$ cat src/rtl/mem_if_pkg.sv
// Shared constants for the L1-to-main-memory burst path: memory geometry,
// request op encodings and burst master state codes.
package mem_if_pkg;

  localparam int MEM_ADDR_W      = 9;
  localparam int MEM_DATA_W      = 16;
  localparam int MEM_BLOCK_WORDS = 2;

  localparam logic [1:0] OP_FILL    = 2'd0;
  localparam logic [1:0] OP_WB      = 2'd1;
  localparam logic [1:0] OP_WB_FILL = 2'd2;
  localparam logic [1:0] OP_ILLEGAL = 2'd3;

  localparam logic [1:0] ST_IDLE  = 2'd0;
  localparam logic [1:0] ST_WRITE = 2'd1;
  localparam logic [1:0] ST_READ  = 2'd2;
  localparam logic [1:0] ST_DONE  = 2'd3;

endpackage

$ cat src/rtl/mem_beat_counter.sv
// Word-offset counter within a block. Clear wins over enable; last is high
// on the final beat. This works because the block size is a power of two.
module mem_beat_counter #(
  parameter int WIDTH = 1
) (
  input  logic             clk,
  input  logic             rst_n,
  input  logic             clr,
  input  logic             en,
  output logic [WIDTH-1:0] cnt,
  output logic             last
);

  always_ff @(posedge clk or negedge rst_n) begin
    if (!rst_n) begin
      cnt <= '0;
    end else if (clr) begin
      cnt <= '0;
    end else if (en) begin
      cnt <= cnt + 1'b1;
    end
  end

  assign last = &cnt;

endmodule

$ cat src/rtl/mem_burst_master.sv
// Block-granular memory initiator for the L1 cache. It sequences per-word
// writebacks and fills, and signals each request with one completion pulse.
module mem_burst_master
  import mem_if_pkg::*;
#(
  parameter int ADDR_W      = MEM_ADDR_W,
  parameter int DATA_W      = MEM_DATA_W,
  parameter int BLOCK_WORDS = MEM_BLOCK_WORDS
) (
  input  logic                          clk,
  input  logic                          rst_n,
  input  logic                          req_valid,
  output logic                          req_ready,
  input  logic [1:0]                    req_op,
  input  logic [ADDR_W-1:0]             req_fill_addr,
  input  logic [ADDR_W-1:0]             req_wb_addr,
  input  logic [DATA_W*BLOCK_WORDS-1:0] req_wb_block,
  output logic                          resp_done,
  output logic                          resp_err,
  output logic [DATA_W*BLOCK_WORDS-1:0] fill_block,
  output logic                          busy,
  output logic [ADDR_W-1:0]             mem_addr_read,
  input  logic [DATA_W-1:0]             mem_readed,
  output logic                          mem_write,
  output logic [ADDR_W-1:0]             mem_addr_write,
  output logic [DATA_W-1:0]             mem_data_write
);

  localparam int OFF_W = $clog2(BLOCK_WORDS);
  localparam int TAG_W = ADDR_W - OFF_W;
  localparam int BLK_W = DATA_W * BLOCK_WORDS;

  logic [1:0]       state, state_nxt;
  logic [1:0]       op_q;
  logic [BLK_W-1:0] wb_block_q;
  logic [TAG_W-1:0] wb_tag_q, fill_tag_q;
  logic [OFF_W-1:0] idx;
  logic             last;
  logic             cnt_clr, cnt_en;
  logic             accept;
  logic             unused_offsets;

  // Handshake: a request transfers on the rising edge where req_valid and
  // req_ready are both high; req_ready is high only in IDLE, so the request
  // fields need to be stable only in that cycle.
  assign req_ready = (state == ST_IDLE);
  assign accept    = req_valid && req_ready;
  assign busy      = (state != ST_IDLE);

  // Only block-aligned bases are stored, so the word offset never reaches the tag.
  assign unused_offsets = ^{req_wb_addr[OFF_W-1:0], req_fill_addr[OFF_W-1:0]};

  mem_beat_counter #(.WIDTH(OFF_W)) u_beat (
    .clk  (clk),
    .rst_n(rst_n),
    .clr  (cnt_clr),
    .en   (cnt_en),
    .cnt  (idx),
    .last (last)
  );

  always_comb begin
    state_nxt = state;
    cnt_clr   = 1'b0;
    cnt_en    = 1'b0;
    case (state)
      ST_IDLE: begin
        if (req_valid) begin
          cnt_clr = 1'b1;
          case (req_op)
            OP_FILL:           state_nxt = ST_READ;
            OP_WB, OP_WB_FILL: state_nxt = ST_WRITE;
            default:           state_nxt = ST_DONE;
          endcase
        end
      end
      ST_WRITE: begin
        cnt_en = 1'b1;
        if (last) begin
          if (op_q == OP_WB_FILL) begin
            state_nxt = ST_READ;
            cnt_clr   = 1'b1;
          end else begin
            state_nxt = ST_DONE;
          end
        end
      end
      ST_READ: begin
        cnt_en = 1'b1;
        if (last) state_nxt = ST_DONE;
      end
      ST_DONE:  state_nxt = ST_IDLE;
      default:  state_nxt = ST_IDLE;
    endcase
  end

  always_ff @(posedge clk or negedge rst_n) begin
    if (!rst_n) begin
      state      <= ST_IDLE;
      op_q       <= '0;
      wb_block_q <= '0;
      wb_tag_q   <= '0;
      fill_tag_q <= '0;
    end else begin
      state <= state_nxt;
      if (accept) begin
        op_q       <= req_op;
        wb_block_q <= req_wb_block;
        wb_tag_q   <= req_wb_addr[ADDR_W-1:OFF_W];
        fill_tag_q <= req_fill_addr[ADDR_W-1:OFF_W];
      end
    end
  end

  // Fill data persists across writeback-only and illegal ops.
  always_ff @(posedge clk or negedge rst_n) begin
    if (!rst_n) begin
      fill_block <= '0;
    end else if (state == ST_READ) begin
      fill_block[int'(idx)*DATA_W +: DATA_W] <= mem_readed;
    end
  end

  assign mem_write      = (state == ST_WRITE);
  assign mem_addr_write = mem_write ? {wb_tag_q, idx} : '0;
  assign mem_data_write = mem_write ? wb_block_q[int'(idx)*DATA_W +: DATA_W] : '0;
  assign mem_addr_read  = (state == ST_READ) ? {fill_tag_q, idx} : '0;

  assign resp_done = (state == ST_DONE);
  assign resp_err  = resp_done && (op_q == OP_ILLEGAL);

endmodule

$ cat config.mk
export PLATFORM = asap7
export DESIGN_NAME = mem_burst_master
export DESIGN_NICKNAME = d
export VERILOG_FILES = /design/src/rtl/mem_if_pkg.sv /design/src/rtl/mem_beat_counter.sv /design/src/rtl/mem_burst_master.sv
export SDC_FILE = /design/constraint.sdc
export NUM_CORES = 1
export LEC_CHECK = 0
export BUFFER_PORTS_ARGS = -buffer_cell BUFx2_ASAP7_75t_R
export CAP_MARGIN = 20
export CORE_MARGIN = 2.5
export CORE_UTILIZATION = 55
export CORNER = TC
export DETAILED_ROUTE_END_ITERATION = 12
export GPL_TIMING_DRIVEN = 0
export HOLD_SLACK_MARGIN = 8.0
export PLACE_DENSITY_LB_ADDON = 0.25
export SLEW_MARGIN = 40
export SYNTH_ARGS = -nofsm -noshare
export SYNTH_HDL_FRONTEND = slang
export SYNTH_SLANG_ARGS = --single-unit
export TNS_END_PERCENT = 1
$ cat constraint.sdc
# times in ps, capacitances in fF
create_clock -name clk -period 510 [get_ports clk]
set_clock_uncertainty 10 [all_clocks]
set_input_delay 51 -clock clk [delete_from_list [all_inputs] [get_ports clk]]
set_output_delay 51 -clock clk [all_outputs]
set_load 5 [all_outputs]
==> impl_results.md, run 1 <==
- Top cells by area, synth: DFFASRHQNx1, NOR2x1, AO21x1, INVx1, OA211x2
- CTS-repair resized insts: 0
- Hpwl dp: 1232 um
- Routability cong.: 0.5606
- Clock Sinks: 85
- Buffers & Inverters on Critical Path: 3
- Fin. max-slew vios: 0
- Wire length per cell: 2.063 um
- Vias: 5328
- GR Util All Layers: 8.513%
- Worst hold path type: input pin to asynchronous set/reset pin
- Final antenna-violating net count: 0
- Setup Total Neg Slack: 0 ps
- Most common cell after layout, fill and taps aside: BUFx2
- Mean Syn Cell Area: 0.1501 um2
- Clk buf depth: 2
- Max-slew headroom: 70.51%
- H-tree Lvls: 3
- Endpoints failing setup: 0
- Post-synthesis cell count: 405
- Min cycle time layout: 391.1 ps
- Antenna Cells: 0
- Crit-path max FO: 10
- Worst path max stage delay: 92 ps
- Fmax: 2557 MHz
- Status: finished clean
- Max cap viols: 0
- Top-area cell type share of the netlist area: 53.01%
- Pwr per Cell Area: 13810 nW/um2
- Vias in the first global route: 5003
- Crit-path leading delay family: flip-flops
- Slowest stage cell on the critical path: DFFASRHQNx1
- Detailed Route WL: 1737 um
- Final period util: 76.68%
- Share of layout cells above drive strength 1: 47.13%
- Largest area contributor in the netlist: DFFASRHQNx1
- Largest net degree at the start of global routing: 35
- Site row count: 38
- #FFs+latches synth: 85
- Layout net count: 832
- Commonest cells after routing, fill and taps aside: BUFx2, DFFASRHQNx1, TIEHIx1, NOR2x1, AO21x1
- Static Leak: 62.57 nW
- Crit end category: primary output
- Fillers: 457
- Final hold vios: 0
- CP Class: flip-flop to primary output
- Core Footprint: 106.9 um2
- Number of DRC markers in iteration 0: 185
- Synthesis-to-layout area growth: 44.78%
- Distinct cells, synth: 28
- Maximum vdd drop: 7072 uV
- Detailed Routing Iterations Pass 1: 4
- Post-synthesis sequential area ratio: 53.01%
- Setup crit start kind: flip-flop
- CTS Root Cell: BUFx2
- Design Power: 0.001215 W
- Required @ worst endpoint: 449 ps
- # DRC: 0
- Io pins: 142
- Routed vias/inst: 6.328
- Grt total ovfl: 0
- Least-Margin Pin Slew: 94.37 ps
- First-pass GRT wire length: 2651 um
- Clock Latency Late Sink: 66 ps
- Die footprint: 240.6 um2
- CTS buffer count: 9
- CTS tree: done
- Chip height: 15.51 um
- Initial Util: 56.84%
- Die Width: 15.51 um
- Setup bufs post-CTS: 0
- # port buffers: 139
- CP cell instances: NAND2x2 -> INVx3 -> BUFx6f -> OA211x2 -> BUFx2
- Synth Warn #: 1
- Clock-pin slew on the worst setup and hold paths: 40 ps
- Critical path arrival: 330 ps
- Unrepaired setup endpoints after global routing: false
- Synthesized area: 60.78 um2
registers in the layout, summed over array words and instances, names as in the netlist:
name        flops
fill_block     32
fill_tag_q      8
op_q            2
state           2
u_beat.cnt      1
wb_block_q     32
wb_tag_q        8
cells in the mapped netlist:
library cell,number
DFFASRHQNx1,85
AND4x1,16
XOR2x2,1
OR3x1,1
OR3x2,1
INVx1,54
INVx8,1
XNOR2x2,1
AND3x4,1
OR2x2,1
AO21x2,10
AO21x1,56
INVx3,1
AND3x1,3
OR4x1,17
NAND2x1,19
OA211x2,16
NOR2x1,67
OA21x2,16
AND2x2,2
OA31x2,1
BUFx3,8
BUFx6f,3
NAND2x2,1
AO221x1,2
TIEHIx1,1
BUFx12f,6
BUFx2,14
worst min-delay path, delay by kind of cell:
family                 cells  cell delay (ps)
buffers and inverters      4               75
layer usage:
| metal | share of wire (%) | wire (um) | GRT usage (%) |
|---|---|---|---|
| M6 | 0 | 0 | 0 |
| M7 | 0 | 0 | 0 |
| M3 | 49 | 845 | 17.06 |
| M2 | 31 | 547 | 16.76 |
| M5 | 6.1 | 106 | 4.149 |
| M4 | 14 | 237 | 3.690 |
where the power goes:
group	internal [W]	leakage [nW]	switching, W
clock network	0.0000581	2.18	0.0000657
logic	0.000299	45.6	0.000391
registers	0.000336	14.8	0.0000658
total	0.000693	62.6	0.000522
final cells by class:
type | count | area [um2] | area share (%)
Tie cell | 85 | 3.718 | 4.225
Sequential cell | 85 | 32.22 | 36.61
Tap cell | 76 | 2.216 | 2.518
Clock buffer | 15 | 1.691 | 1.922
Timing Repair Buffer | 261 | 19.55 | 22.22
Clock inverter | 1 | 0.08748 | 0.09940
Buffer | 31 | 3.732 | 4.241
Multi-Input combinational cell | 232 | 22.21 | 25.23
Inverter | 56 | 2.581 | 2.932
worst paths after layout:
| path | start | endpoint | slack [ps] | cells past startpoint |
|---|---|---|---|---|
| worst max-delay path | state[1] | mem_data_write[7] | 119 | 5 |
| worst min-delay path | rst_n | fill_block[7] | 15 | 4 |
| worst max register to register | state[1] | fill_block[27] | 255 | 5 |
| worst min register to register | fill_block[5] | fill_block[5] | 58 | 2 |
| max in group asynchronous | rst_n | wb_block_q[17] | 411 | 5 |
| min in group clk | req_fill_addr[4] | fill_tag_q[3] | 20 | 4 |
through the flow:
step	area (um2)	worst slack, ps	utilization [%]	hold WS (ps)	instances
3_3_place_gp	76.81	202.6	71.83	60.01	704
3_5_place_dp	77.48	200.0	72.46	51.51	706
6_report	88.00	118.9	82.30	14.80	842
4_1_cts	87.79	119.2	82.10	8.580	839
2_1_floorplan	64.46	232.3	-	19.84	489
5_1_grt	88.00	103.0	82.30	10.91	842
repair_timing:
action / in CTS / in global routing
hold buffers: 117 / 3
endpoints found under the setup margin: 0 / 0
hold endpoints to repair: 85 / 3
kinds of logic (layout without fill, tap and decap cells):
group	count (synthesis)	count (layout)	share of synthesized area [%]
and+or+nand+nor	129	129	19.67
DFF	85	85	53.01
xor gates and xnor gates	2	2	0.5277
other	1	85	0.07196
buffers and inverters	87	364	10.39
AOI/OAI and AO/OA	101	101	16.33
Note: power is estimated with default switching activity, not from simulation.
==> inputs of run 2 (changes only) <==
--- a/config.mk
+++ b/config.mk
@@ -8,7 +8,7 @@
 export BUFFER_PORTS_ARGS = -buffer_cell BUFx2_ASAP7_75t_R
 export CAP_MARGIN = 20
 export CORE_MARGIN = 2.5
-export CORE_UTILIZATION = 55
+export CORE_UTILIZATION = 53
 export CORNER = TC
 export DETAILED_ROUTE_END_ITERATION = 12
 export GPL_TIMING_DRIVEN = 0
==> constraint.sdc (replaced) <==
# times in ps, capacitances in fF
create_clock -name clk -period 395 [get_ports clk]
set_clock_uncertainty 10 [all_clocks]
set_input_delay 39.5 -clock clk [delete_from_list [all_inputs] [get_ports clk]]
set_output_delay 39.5 -clock clk [all_outputs]
set_load 5 [all_outputs]
==> run 2 against run 1 <==
  * First-iteration DRC count fell by 38%
  * Cell count rose by 0.12%
  * Global-route usage fell by 0.24 points
  * Wire length fell by 2.1%
  * Worst hold slack improved by 1.4 ps
  * Non-clock buffer count rose by 1
  * Design area rose by 0.20%
  * Total power rose by 30%
  * Sequential share of layout area fell by 0.073 points
  * Largest power group unchanged
  * Register-to-register slack got worse by 110 ps
  * Critical endpoint is now mem_data_write[11]
==> impl_results.md, run 2 (same netlist as run 1, synthesis figures left out) <==
- M4 Use GR: 4.106%
- CTS tree: done
- Critical path arrival: 324 ps
- Crit path launch: state[1]
- Final antenna-violating net count: 0
- Share of layout cells above drive strength 1: 47.20%
- Area after detailed placement: 77.48 um2
- DP Cell Count: 706
- Worst reg2reg path startpoint: state[1]
- R2r endpoint: fill_block[27]
- Fillers: 513
- Crit end category: primary output
- Vias: 5175
- Fmax: 2675 MHz
- Gr busiest metal: M3
- Setup Total Neg Slack: 0 ps
- Fin util: 80.79%
- Footprint of the multi-input gates: 22.21 um2
- Pwr per Cell Area: 17850 nW/um2
- Wire length on M2: 550 um
- Combinational power share: 56.6%
- Clk buf depth: 2
- Number of DRC markers in iteration 0: 115
- Finished Cell Area: 88.18 um2
- Final period util: 94.63%
- Detailed Routing Iterations Pass 1: 4
- Unrepaired setup endpoints after global routing: false
- Final hold vios: 0
- Register Area: 32.22 um2
- Die Width: 15.71 um
- Seq pwr share: 32.9%
- Clock-pin slew on the worst setup and hold paths: 25 ps
- Routed vias/inst: 6.139
- Worst setup path end: mem_data_write[11]
- Pint: 0.0009032 W
- Synthesis-to-layout area growth: 45.07%
- CTS buffer count: 9
- Layout net count: 833
- CP Class: flip-flop to primary output
- Crit-path max FO: 10
- Wire length per cell: 2.018 um
- CTS Root Cell: BUFx4
- Antenna Cells: 0
- Largest net degree at the start of global routing: 36
- Commonest cells after routing, fill and taps aside: BUFx2, DFFASRHQNx1, TIEHIx1, NOR2x1, AO21x1
- Static Leak: 62.80 nW
- Status: finished clean
- Die footprint: 246.8 um2
- DP Worst Slack: 96.21 ps
- Routed length on M4: 232 um
- Clock Sinks: 85
- Max-slew headroom: 64.56%
- Clock Latency Late Sink: 64 ps
- Net Sw Power: 0.0006707 W
- Setup crit start kind: flip-flop
- Core Footprint: 109.1 um2
- Hold Path Stages: 4
- Hpwl dp: 1221 um
- Top flop regs: fill_block: 32 flops, wb_block_q: 32 flops
- Worst hold path type: input pin to flip-flop
- Routability cong.: 0.5657
- Min cycle time layout: 373.8 ps
- Detailed Route WL: 1701 um
- # DRC: 0
- Least-Margin Pin Slew: 113.4 ps
- Grt total ovfl: 0
- Cells on worst reg2reg path: 5
- Required @ worst endpoint: 346 ps
- Non-Filler Instances: 843
- Fin. max-slew vios: 0
- Maximum vdd drop: 8954 uV
- Setup bufs post-CTS: 0
- Site row count: 38
- Fin worst setup slack: 21.20 ps
- M3 usage: 16.57%
- Io pins: 142
- GRT M2 Usage: 16.41%
- GR Util All Layers: 8.275%
- Reg-to-reg setup timing slack: 140 ps
- Sw frac: 42.61%
- Most common cell after layout, fill and taps aside: BUFx2
- Initial Util: 55.69%
- Max cap viols: 0
- Wire length on M3: 806 um
- # port buffers: 139
- First-pass GRT wire length: 2612 um
- Vias in the first global route: 5042
- Clock Power Share: 10.5%
- Chip height: 15.71 um
- H-tree Lvls: 3
- Endpoints failing setup: 0
-- run 2: cell count changes in the layout (fill, tap and decap cells not counted), sizes merged --
cell,delta
INV,+1
-- run 2: critical path, cell delays in order, from the launching register on --
cell and delay [ps]:
DFFASRHQNx1 88, NAND2x2 51, INVx3 25, BUFx6f 27, OA211x2 36, BUFx2 29
-- run 2: how the worst min path moves through the flow --
stage,from,endpoint,slack [ps]
after floorplan,rst_n,fill_block[0],8
after global placement,req_wb_addr[6],wb_tag_q[5],54
after detailed placement,rst_n,wb_block_q[26],43
after CTS,req_wb_block[27],wb_block_q[27],14
after global routing,req_wb_block[23],wb_block_q[23],13
final,req_wb_block[18],wb_block_q[18],16
-- run 2: layout make-up --
type                       count  area share (%)
tap                           76           2.513
clock buffer                  14           1.951
sequential                    85           36.54
multi-input combinational    232           25.18
clock inverter                 2          0.1819
tie                           85           4.216
inverter                      56           2.927
buffer                        31           4.233
timing repair buffer         262           22.26
-- run 2: stage by stage --
| stage | total power (W) | hold slack [ps] |
|---|---|---|
| 2_1_floorplan | 0.001196 | 8.337 |
| 3_3_place_gp | 0.001375 | 54.07 |
| 3_5_place_dp | 0.001390 | 43.24 |
| 4_1_cts | 0.001573 | 14.35 |
| 5_1_grt | 0.001629 | 13.20 |
| 6_report | 0.001574 | 16.23 |
-- run 2: repair_timing --
item	CTS	global route
resized for setup	0	0
hold buffers	121	0
hold endpoints to repair	92	0
-- run 2: per-layer routing --
metal | share of wire, % | vias up
M1 | - | 1953
M2 | 32 | 2703
M3 | 47 | 421
M4 | 14 | 96
M5 | 6.5 | 2
M6 | 0 | 0
M7 | 0 | -
-- run 2: power groups by stage --
stage / sequential, W / clock (W) / combinational (W)
finish: 0.000519 / 0.000165 / 0.000890
global route: 0.000525 / 0.000173 / 0.000931
CTS: 0.000518 / 0.000167 / 0.000888
detailed placement: 0.000526 / 0 / 0.000864
global placement: 0.000523 / 0 / 0.000852
floorplan: 0.000516 / 0 / 0.000680
